$ cat src/rtl/lane_fill_scheduler.sv
`default_nettype none
// ============================================================================
// lane_fill_scheduler : one-hot lane strobe sequencer for a 1-to-N 66b
//                       converter, with periodic alignment-marker word slots.
// Optional build macro: LANE_FILL_DROP_COUNT_EN (saturating refused-block count)
// Revision: 1.0
// ============================================================================
module lane_fill_scheduler #(
    parameter int N_LANES   = 20,
    parameter int NB_IDX    = 5,
    parameter int AM_PERIOD = 16383,
    parameter int NB_WCOUNT = 14,
    parameter int NB_DROP   = 16
) (
    input  logic                 i_clock,
    input  logic                 i_reset,
    input  logic                 i_enable,
    input  logic                 i_valid,
    output logic                 o_ready,
    output logic [N_LANES-1:0]   o_lane_sel,
    output logic [NB_IDX-1:0]    o_lane_idx,
    output logic [N_LANES-1:0]   o_lane_we,
    output logic [N_LANES-1:0]   o_am_we,
    output logic                 o_word_valid,
    output logic                 o_word_is_am,
    output logic [NB_WCOUNT-1:0] o_word_count
`ifdef LANE_FILL_DROP_COUNT_EN
    ,
    output logic [NB_DROP-1:0]   o_drop_count
`endif
);

    typedef enum logic [0:0] {
        FILL    = 1'b0,
        AM_SLOT = 1'b1
    } state_t;

    localparam logic [N_LANES-1:0]   LANE0_SEL = {1'b1, {(N_LANES-1){1'b0}}};
    localparam logic [NB_IDX-1:0]    LAST_IDX  = NB_IDX'(N_LANES - 1);
    localparam bit                   AM_EN     = (AM_PERIOD != 0);
    localparam logic [NB_WCOUNT-1:0] AM_LAST   = AM_EN ? NB_WCOUNT'(AM_PERIOD - 1) : '0;

    generate
        if (((2 ** NB_IDX) < N_LANES) || (AM_PERIOD < 0) ||
            (AM_PERIOD > (2 ** NB_WCOUNT)) || (NB_DROP < 1)) begin : g_bad_params
            $error("lane_fill_scheduler: inconsistent parameter set");
        end
    endgenerate

    state_t state;
    logic   accept;
    logic   am_step;
    logic   at_last_lane;

    assign o_ready      = i_enable && (state == FILL);
    assign accept       = i_valid && o_ready;
    assign am_step      = i_enable && (state == AM_SLOT);
    assign at_last_lane = (o_lane_idx == LAST_IDX);
    assign o_lane_we    = accept  ? o_lane_sel : '0;
    assign o_am_we      = am_step ? o_lane_sel : '0;

    always_ff @(posedge i_clock) begin
        if (i_reset) begin
            state        <= FILL;
            o_lane_sel   <= LANE0_SEL;
            o_lane_idx   <= '0;
            o_word_valid <= 1'b0;
            o_word_is_am <= 1'b0;
            o_word_count <= '0;
        end else begin
            // The word pulse is self-clearing, even while disabled.
            o_word_valid <= 1'b0;
            o_word_is_am <= 1'b0;
            if (accept || am_step) begin
                if (at_last_lane) begin
                    o_lane_sel   <= LANE0_SEL;
                    o_lane_idx   <= '0;
                    o_word_valid <= 1'b1;
                    if (state == AM_SLOT) begin
                        o_word_is_am <= 1'b1;
                        state        <= FILL;
                    end else if (AM_EN && (o_word_count == AM_LAST)) begin
                        o_word_count <= '0;
                        state        <= AM_SLOT;
                    end else begin
                        o_word_count <= o_word_count + NB_WCOUNT'(1);
                    end
                end else begin
                    o_lane_sel <= o_lane_sel >> 1;
                    o_lane_idx <= o_lane_idx + NB_IDX'(1);
                end
            end
        end
    end

`ifdef LANE_FILL_DROP_COUNT_EN
    // Any offered block that is refused counts, including while disabled.
    always_ff @(posedge i_clock) begin
        if (i_reset) begin
            o_drop_count <= '0;
        end else if (i_valid && !o_ready && (o_drop_count != '1)) begin
            o_drop_count <= o_drop_count + NB_DROP'(1);
        end
    end
`else
    // Without drop tracking a refused block leaves no trace at all.
`endif

endmodule
`default_nettype wire
$ cat config.mk
export PLATFORM = ihp-sg13g2
export DESIGN_NAME = lane_fill_scheduler
export DESIGN_NICKNAME = d
export VERILOG_FILES = /design/src/rtl/lane_fill_scheduler.sv
export SDC_FILE = /design/constraint.sdc
export NUM_CORES = 1
export LEC_CHECK = 0
export ABC_AREA = 1
export BUFFER_PORTS_ARGS = -buffer_cell sg13g2_buf_2
export CORE_ASPECT_RATIO = 1.5
export CORE_UTILIZATION = 30
export CTS_CLUSTER_SIZE = 6
export DETAILED_ROUTE_END_ITERATION = 10
export GPL_TIMING_DRIVEN = 0
export SLEW_MARGIN = 25
export SYNTH_ARGS = -nofsm -noshare
export SYNTH_HDL_FRONTEND = slang
export SYNTH_SLANG_ARGS = --single-unit
$ cat constraint.sdc
create_clock -name i_clock -period 2.7 [get_ports i_clock]
set_input_delay 0.135 -clock i_clock [delete_from_list [all_inputs] [get_ports i_clock]]
set_output_delay 0.135 -clock i_clock [all_outputs]
set_load 0.01 [all_outputs]
# Word-level counts from Yosys, hierarchy flattened
# Index checks and enable logic that the tools add are counted.
# word_totals
out_inout_bits,82
register_bits,42
inputBits,4
latch_bits,0
romBits,0
memories,0
ram_bits,0
# classes
muxes,9
add_sub_neg,2
n_lt_le_gt_ge,0
shift,0
n_mul,0
div_mod_pow,0
n_reduce_logical,8
eq_ne,2
n_bitwise,3
# ops
op,n
two-way mux 20 bit,3
"adder 14 x 1 -> 14 bit, second input constant",1
"== test 14 bit, second input constant",1
two-way mux 14 bit,1
"adder 5 x 1 -> 5 bit, second input constant",1
"== test 5 bit, second input constant",1
two-way mux 5 bit,1
two-way mux 1 bit,4
logical AND 1 bit,3
inverter 1 bit,3
AND reduction 3 bit,1
OR reduction 3 bit,1
AND reduction 2 bit,1
OR reduction 2 bit,1
logical OR 1 bit,1

# Logic depth before layout (Yosys ltp)
# Gate-level depths: netlist of run 1.
# logic_depth
depth_word,6
mapped_depth,11
ltp_nobuf,11

# Least setup slack after synthesis of run 1
# Ideal clock, no wire load.
# synth_timing
path_kind,flip-flop to flip-flop
from,register o_word_count[1]
to,register o_word_count[10]
stages_incl_launch_ff,8
setup_slack_ns,1.724
setup_ns,0.121
synth_period_minus_slack_ns,0.976
arrival_time_ns,0.855
required_ns,2.579
n_path_buf,0
path_cell_list,dfrbpq_1 > nand3_1 > nor2_1 > nand2_1 > nor2_2 > nand2b_1 > nand2_1 > nor2b_1
# synth_via
elab_chain_len,2
# synth_rtl
element,line_no,rtl
start: declaration,26,output logic [NB_WCOUNT-1:0] o_word_count
start signal: assignment,86,o_word_count <= o_word_count + NB_WCOUNT'(1);
adder 14 x 1 -> 14 bit / == test 14 bit (equally long branches),"86, 82",
two-way mux 14 bit *,82,end else if (AM_EN && (o_word_count == AM_LAST)) begin
# Mark *: on every way between the ends. The rest lies on a longest branch, timed or not.
# A chain may end at the register's enable or synchronous reset.

# Final worst setup path of run 1
# layout_timing
from,register o_lane_idx[0]
to,register o_lane_idx[2]
# layout_via
elab_chain_len,2
# layout_rtl
element,line_no,rtl
start: declaration,21,"output logic [NB_IDX-1:0] o_lane_idx,"
start signal: assignment,90,o_lane_idx <= o_lane_idx + NB_IDX'(1);
adder 5 x 1 -> 5 bit / == test 5 bit (equally long branches),"90, 58",
two-way mux 5 bit *,75,if (at_last_lane) begin
# Marks and branches as above.

==> results of run 1 <==
-- power breakdown --
part	switching (mW)	internal [mW]
registers	0.00974	0.864
logic	0.0594	0.0320
clock network	0.168	0.252
-- cell families after synthesis --
family | after synthesis
simple gates | 175
other cells | 1
flops | 42
buf+inv | 53
compound gates | 30
xor+xnor | 1
-- stage by stage --
stage                     worst slack (ns)  power, mW  cell area (µm²)
after global placement                1.60      0.968             5090
after detailed placement              1.49      0.973             5160
after CTS                             1.48       1.40             5400
after global routing                  1.36       1.44             5400
after floorplan                       1.72      0.933             4320
final                                 1.50       1.39             5400
-- sequential cells by signal (all words and copies together) (netlist names) --
| register | count |
|---|---|
| o_word_valid | 1 |
| state | 1 |
| o_word_is_am | 1 |
| o_word_count | 14 |
| o_lane_sel | 20 |
| o_lane_idx | 5 |
-- final timing paths --
check / from / end / slack, ns / depth (start not counted)
worst max-delay path: o_lane_idx[0] / o_lane_idx[2] / 1.50 / 9
worst min-delay path: i_reset / o_word_valid / 0.23 / 2
worst max register to register: o_lane_idx[0] / o_lane_idx[2] / 1.50 / 9
worst min register to register: o_word_count[3] / o_word_count[3] / 0.32 / 2
-- layer usage --
metal	vias up	share of wire (%)
Metal5	-	0
Metal4	0	1.9
Metal3	32	43
Metal2	967	56
Metal1	1203	-
-- worst max-delay path, stage by stage (launching register included) --
cell      delay, ns
dfrbpq_1       0.24
nand2_2        0.07
nor2_1         0.09
nand2_2        0.08
nor2_1         0.12
nor2_1         0.07
inv_1          0.05
buf_2          0.10
buf_1          0.18
nor3_1         0.07
-- final cells by class --
| class | count | area [µm²] |
|---|---|---|
| fillers | 890 | 7750 |
| flip-flops and latches | 42 | 2060 |
| multi-input cells | 206 | 1640 |
| repair buffers | 94 | 835 |
| tie cells | 42 | 305 |
| inverters | 41 | 229 |
| clock buffers | 9 | 212 |
| plain buffers | 12 | 92.5 |
| clock inverters | 6 | 32.7 |
-- cell usage in the layout, fill, tap and decap left out, types with 5 or more instances in the layout --
master and count:
tiehi 42, buf_2 87, buf_1 19, buf_8 9, inv_1 44, dfrbpq_1 42
nor2b_1 6, nor3_1 10, a21oi_1 5, o21ai_1 24, nor2_1 89, nand3_1 9
nand2_1 52
==> impl_metrics.toml, run 1 <==
[status]
status = "complete, no violations"

[clock_network]
cts_hold_buf = 0
cts_buffer_depth = 2
cts_made_buffers = 9
cts_tree = "built"
clkSinkCount = 42
ctsResizeCount = 0
cts_setup_buffers = 0
htreeDepth = 3
cts.clk_slew.worst_paths_ns = 0.03
clock_latency_ns = 0.17
cts-root-buf = "buf_8"

[pwr]
p_per_area_nw_per_um2 = 257
ir_worst_vdd_v = 0.00226
leakagePower_nw = 496

[worst_setup_path]
start_kind = "flip-flop"
crit_path_max_fanout = 8
endpoint_kind = "flip-flop"
crit_type = "flip-flop to flip-flop"
worstPathRequired_ns = 2.75
worstPathArrival_ns = 1.25

[route]
drt-metal2-wl_mm = 5.25
routed_wl_mm = 9.45
post_drt_wl_per_cell_um = 20.9
drt-pass1-iter-count = 4
metal4_wirelength_um = 178
vias = 2202
viasPerCell = 4.87
drtAntennaViolNets = 0
drtIter0Drc = 100
drc = 0
wl_metal3_mm = 4.02

[sta]
slew_headroom_pct = 91.4
setup_viol = 0
fmaxAchievable_mhz = 834
worst_pin_slew_ns = 0.215
slew_viol_final = 0
period_minus_slack_ns = 1.20
drv_fanout = 0
hold_ws_ns = 0.231
finalHoldViolCount = 0
setup_tns_ns = 0
rsz0062_at_grt = "false"
finClkSkew_ns = 0.00435
fin_crit_sh_pct = 44.4

[floorplanning]
ios = 86
die_y_um = 177
core_area_um2 = 13200
start_util_pct = 30.6
fp.dieArea_um2 = 22900
die_w_um = 130
rows = 37
tap-cell-count = 0

[logic_synthesis]
ys_seq_area_share_pct = 51.1
synth_cell_types = 19
synth_most_common_cell = "nor2_1"
post-synth-top-area-cell = "dfrbpq_1"
syn_avg_cell_area_um2 = 13.3
syn_inst = 302
yosys.area_share.xor_xnor_pct = 0.361
synth_comb_area_leader = "simple AND/OR/NAND/NOR gates"
yosysWarnings = 1
netlist_area_um2 = 4030
synth_top_cell_area_share_pct = 51.1
synth_area_leaders = "dfrbpq_1, nor2_1, nand2_1"
synth_ff_type = "dfrbpq_1"
synth-compound-area-share_pct = 6.89
synth_common_cells = "nor2_1, nand2_1, dfrbpq_1"
synth-seq-cells = 42
synthMuxAreaShare_pct = 0
yosys.area_share.simple_pct = 33.5

[placed_design]
gp_congestion = 0.486
io_buffers = 84
dp_cells = 437
dp_hpwl_mm = 7.80

[grt]
grt_pass1_wl_mm = 14.6
grt_util_metal2_pct = 15.2
grt_max_degree = 9
metal3_usage_pct = 8.15
overflow = 0
grt-busiest-layer = "Metal2"
use_metal4_pct = 0.100
antenna_found_initial = 0
grt_pass1_vias = 2225
grt.total_usage_pct = 5.70

[final_layout]
instances_no_fill = 452
num_antenna_cells = 0
final_util_pct = 41.1
drive_above_1_share_pct = 23.9
area_growth_pct = 34.2
num-nets-final = 452

[hold_path]
hp-class = "input pin to flip-flop"

[flow_run]
maxCapViolCount = 0
Note: power is estimated with default switching activity, not from simulation.
==> run 2: changes to the inputs <==
==> constraint.sdc (replaced) <==
create_clock -name i_clock -period 0.97 [get_ports i_clock]
set_input_delay 0.0485 -clock i_clock [delete_from_list [all_inputs] [get_ports i_clock]]
set_output_delay 0.0485 -clock i_clock [all_outputs]
set_load 0.01 [all_outputs]
==> run 2 against run 1 <==
Compared with the run above:
- the run now ends with negative setup slack unresolved
- count of clock-buffer cells in the layout unchanged
- fmax up 12%
- sequential cell count unchanged
- critical path type unchanged
- critical endpoint is now o_word_count[10]
- largest cell class unchanged
- largest power group unchanged
==> impl_metrics.toml, run 2 (synthesis results as in run 1) <==
[status]
status = "finished, violations left"
violations = "negative setup slack"

[sta]
setup_tns_ns = -1.47
rsz0062_at_grt = "true"
slew_headroom_pct = 91.2
fin_crit_sh_pct = 110
fmaxAchievable_mhz = 937
slew_viol_final = 0
setup_viol = 49
setup_ws_ns = -0.0973
worst_pin_slew_ns = 0.221
drv_fanout = 0
period_minus_slack_ns = 1.07
finClkSkew_ns = 0.00276
finalHoldViolCount = 0

[pwr]
leakagePower_nw = 469
p_seq_share_pct = 61.8
clkPwrFrac_pct = 29.6
p_per_area_nw_per_um2 = 640
pwr-share-comb_pct = 8.6
p_sw_share_pct = 17.5
p_int_mw = 3.25
ir_worst_vdd_v = 0.00510
power.switching_mw = 0.690

[clock_network]
cts_buffer_depth = 2
cts-root-buf = "buf_8"
cts_hold_buf = 0
htreeDepth = 3
cts_made_buffers = 9
clkSinkCount = 42
cts.clk_slew.worst_paths_ns = 0.03
clock_latency_ns = 0.17
cts_tree = "built"

[grt]
grt_max_degree = 9
antenna_found_initial = 0
grt.total_usage_pct = 5.90
grt_pass1_vias = 2307
grt_pass1_wl_mm = 15.0
overflow = 0

[floorplanning]
die_w_um = 130
core_area_um2 = 13200
rows = 37
start_util_pct = 30.6
ios = 86
fp.dieArea_um2 = 22900
tap-cell-count = 0
die_y_um = 177

[final_layout]
num_antenna_cells = 0
drive_above_1_share_pct = 38.3
final_util_pct = 46.9
layout_commonest_cell = "buf_2"
reg_top3 = "o_lane_sel x20, o_word_count x14, o_lane_idx x5"
area_growth_pct = 53.2
num-nets-final = 491
nFillCells = 833
layout_common_cells = "buf_2, nor2_1, tiehi, inv_1, nand2_1"
largest_reg_flops = 20
top_register = "o_lane_sel"

[worst_setup_path]
crit_path_max_fanout = 7
rr_startpoint = "o_lane_idx[1]"
endpoint_kind = "flip-flop"
slowest_delay_ns = 0.19
crit_slowest_cell = "dfrbpq_2"
start_kind = "flip-flop"
r2r_cells = 9
startpoint = "o_lane_idx[1]"
endpoint = "o_word_count[10]"
r2r_slack_ns = -0.1
r2r_end = "o_word_count[10]"
worstPathRequired_ns = 1.02
path_cells = "buf_1, nand3_1, nor2b_2, nand2_2, nor2_2, buf_8, nand2b_1, nand2_1, nor2b_1"
crit_type = "flip-flop to flip-flop"
worstPathArrival_ns = 1.12

[placed_design]
io_buffers = 84
gp_congestion = 0.479
dp_hpwl_mm = 7.71

[route]
drc = 0
drtAntennaViolNets = 0
drt-pass1-iter-count = 4
viasPerCell = 4.69
drtIter0Drc = 82
post_drt_wl_per_cell_um = 20.9
routed_wl_mm = 10.3
vias = 2302

[flow_run]
maxCapViolCount = 0

[hold_path]
whs_path_depth = 2
hp-class = "input pin to flip-flop"
[run 2: layer usage]
layer / part of all wire, % / vias up / track usage [%] / wire length (µm)
Metal1: - / 1285 / - / -
Metal2: 60 / 994 / 16.1 / 6150
Metal3: 39 / 23 / 8.18 / 3970
Metal4: 1.3 / 0 / 0.140 / 136
Metal5: 0 / - / 0 / 0
[run 2: how the worst min path moves through the flow]
stage,start,end,slack (ns)
after floorplan,i_enable,o_ready,0.17
after global placement,o_word_is_am,o_word_is_am,0.28
after detailed placement,o_word_is_am,o_word_is_am,0.29
after CTS,i_reset,o_word_valid,0.15
after global routing,i_reset,o_word_valid,0.17
final,i_reset,o_word_valid,0.15
[run 2: layout make-up]
class	instances	area (µm²)	share of cell area, %
timing repair buffer	133	1330	21.5
clock inverter	6	32.7	0.529
multi-input combinational	206	1810	29.4
clock buffer	9	212	3.44
tie	42	305	4.94
buffer	12	165	2.68
sequential	42	2070	33.6
inverter	41	243	3.94
[run 2: power groups by stage]
stage / logic [mW] / registers [mW] / clock network (mW)
CTS: 0.278 / 2.43 / 1.21
finish: 0.340 / 2.44 / 1.17
detailed placement: 0.252 / 2.46 / 0
global route: 0.375 / 2.44 / 1.28
floorplan: 0.137 / 2.46 / 0
global placement: 0.241 / 2.45 / 0
[run 2: through the flow]
step	setup slack, ns	cells	power, mW	hold slack, ns	area, µm²
2_1_floorplan	0.000464	343	2.60	0.169	4330
3_3_place_gp	-0.131	427	2.69	0.284	5090
3_5_place_dp	-0.201	437	2.71	0.286	5160
4_1_cts	-0.0370	478	3.92	0.154	5760
5_1_grt	-0.136	491	4.09	0.171	6170
6_report	-0.0973	491	3.95	0.153	6170
[run 2: worst max-delay path: cells and delay by family, from the launching register on]
family | cells | cell delay [ns]
flip-flops | 1 | 0.19
buffers and inverters | 2 | 0.18
AND/OR/NAND/NOR | 7 | 0.58
[run 2: timing repair]
item | 4_1_cts | 5_1_grt
pin swaps | 13 | 15
setup endpoints to repair | 58 | 67
resized for setup | 44 | 54
setup buffers | 26 | 13
==> run 3: changes to the inputs <==
--- a/config.mk
+++ b/config.mk
@@ -11,7 +11,6 @@
 export CORE_UTILIZATION = 30
 export CTS_CLUSTER_SIZE = 6
 export DETAILED_ROUTE_END_ITERATION = 10
-export GPL_TIMING_DRIVEN = 0
 export SLEW_MARGIN = 25
 export SYNTH_ARGS = -nofsm -noshare
 export SYNTH_HDL_FRONTEND = slang
==> run 3 against run 2 <==
Compared with the run above:
- the run still ends with negative setup slack unresolved
- final cell count up 2.6%
- register-to-register slack improved by 0.06 ns
- final area is 0.41% higher
- routed wire length down 4.7%
- fmax grew 5.7%
- first-iteration DRC count grew 43%
- critical path depth grew 2
- die area unchanged
- non-clock buffer count grew 13
- count of clock-buffer cells in the layout unchanged
- highest routed layer unchanged
==> impl_metrics.toml, run 3 (synthesis results as in run 1) <==
[sta]
setup_tns_ns = -0.285
finClkSkew_ns = 0.00251
worst_pin_slew_ns = 0.197
setup_viol = 19
fmaxAchievable_mhz = 990
drv_fanout = 0
rsz0062_at_grt = "true"
finalHoldViolCount = 0
slew_headroom_pct = 92.1
period_minus_slack_ns = 1.01
slew_viol_final = 0
fin_crit_sh_pct = 104
setup_ws_ns = -0.0402

[grt]
grt_pass1_wl_mm = 14.2
grt_max_degree = 9
overflow = 0
grt.total_usage_pct = 5.58
antenna_found_initial = 0
grt_pass1_vias = 2298

[floorplanning]
die_y_um = 177
start_util_pct = 30.6
fp.dieArea_um2 = 22900
die_w_um = 130
core_area_um2 = 13200
rows = 37
ios = 86
tap-cell-count = 0

[route]
routed_wl_mm = 9.77
post_drt_wl_per_cell_um = 19.4
drc = 0
drtIter0Drc = 117
viasPerCell = 4.70
drt-pass1-iter-count = 4
drtAntennaViolNets = 0
vias = 2367

[pwr]
leakagePower_nw = 467
finalPower_mw = 3.91
ir_worst_vdd_v = 0.00641
p_per_area_nw_per_um2 = 631

[final_layout]
num-nets-final = 504
fin_area_um2 = 6190
area_growth_pct = 53.9
layout_common_cells = "buf_2, nor2_1, buf_1, tiehi, inv_1"
layout_commonest_cell = "buf_2"
nFillCells = 823
num_antenna_cells = 0
drive_above_1_share_pct = 37.1
top_register = "o_lane_sel"
reg_top3 = "o_lane_sel x20, o_word_count x14, o_lane_idx x5"
multi_input_comb_area_um2 = 1840
final_util_pct = 47.1
largest_reg_flops = 20
seq_area_um2 = 2070

[clock_network]
htreeDepth = 3
cts_buffer_depth = 2
cts_made_buffers = 9
cts.clk_slew.worst_paths_ns = 0.03
clock_latency_ns = 0.17
cts_hold_buf = 0
cts_tree = "built"
cts-root-buf = "buf_8"
clkSinkCount = 42

[worst_setup_path]
start_kind = "flip-flop"
worstPathRequired_ns = 1.02
worstPathArrival_ns = 1.06
endpoint_kind = "flip-flop"
crit_path_max_fanout = 8
crit_type = "flip-flop to flip-flop"

[flow_run]
maxCapViolCount = 0

[placed_design]
gp_congestion = 0.483
dp_hpwl_mm = 7.64
pre_cts_ws_ns = -0.0991
io_buffers = 85
place_area_um2 = 5440

[hold_path]
hp-class = "input pin to flip-flop"

[status]
violations = "negative setup slack"
status = "finished, violations left"
run 3: cell count changes in the layout (fill, tap and decap cells not counted), sizes merged:
| cell | delta |
|---|---|
| buf | +13 |
run 3: worst paths after layout:
check | startpoint | endpoint | slack (ns) | cells after the start
worst max-delay path | state | o_word_count[13] | -0.04 | 11
worst min-delay path | i_reset | o_word_valid | 0.07 | 2
worst max register to register | state | o_word_count[13] | -0.04 | 11
worst min register to register | o_lane_idx[0] | o_lane_idx[0] | 0.33 | 2
run 3: through the flow:
stage,cells,hold slack [ns]
after global routing,504,0.0803
after CTS,494,0.0678
after global placement,471,0.261
final,504,0.0734
after floorplan,343,0.169
after detailed placement,471,0.254
run 3: what timing repair did:
| item | 4_1_cts | 5_1_grt |
|---|---|---|
| pin swaps | 9 | 15 |
| endpoints found under the setup margin | 66 | 67 |
| cloned | 0 | 0 |
| setup buffers | 8 | 13 |
| gates resized for setup | 24 | 58 |
run 3: area by class of cell:
| cell class | count | area share, % |
|---|---|---|
| sequential | 42 | 33.5 |
| multi-input combinational | 206 | 29.7 |
| timing repair buffer | 158 | 24.2 |
| tie | 42 | 4.92 |
| inverter | 41 | 3.78 |
| clock buffer | 9 | 3.43 |
| clock inverter | 6 | 0.527 |
run 3: worst max-delay path, cell delays in order (launching register included):
cell and delay (ns):
dfrbpq_2 0.19, inv_2 0.04, nand2_2 0.04, inv_2 0.03
nand2_2 0.09, inv_2 0.04, nand2_2 0.06, nor2_2 0.09
buf_8 0.10, nand2_1 0.07, nand2_1 0.05, nor2b_1 0.09
run 3: routing by layer:
metal / vias to the layer above / wire length [µm] / track usage, %
Metal4: 0 / 156 / 0.100
Metal1: 1307 / - / -
Metal5: - / 0 / 0
Metal3: 36 / 3920 / 8.07
Metal2: 1024 / 5700 / 14.8
run 3: report_power, final:
group          total, mW  switching [mW]  internal [mW]
combinational      0.311           0.180          0.131
clock               1.17           0.465          0.700
sequential          2.44          0.0259           2.41
total               3.91           0.671           3.24
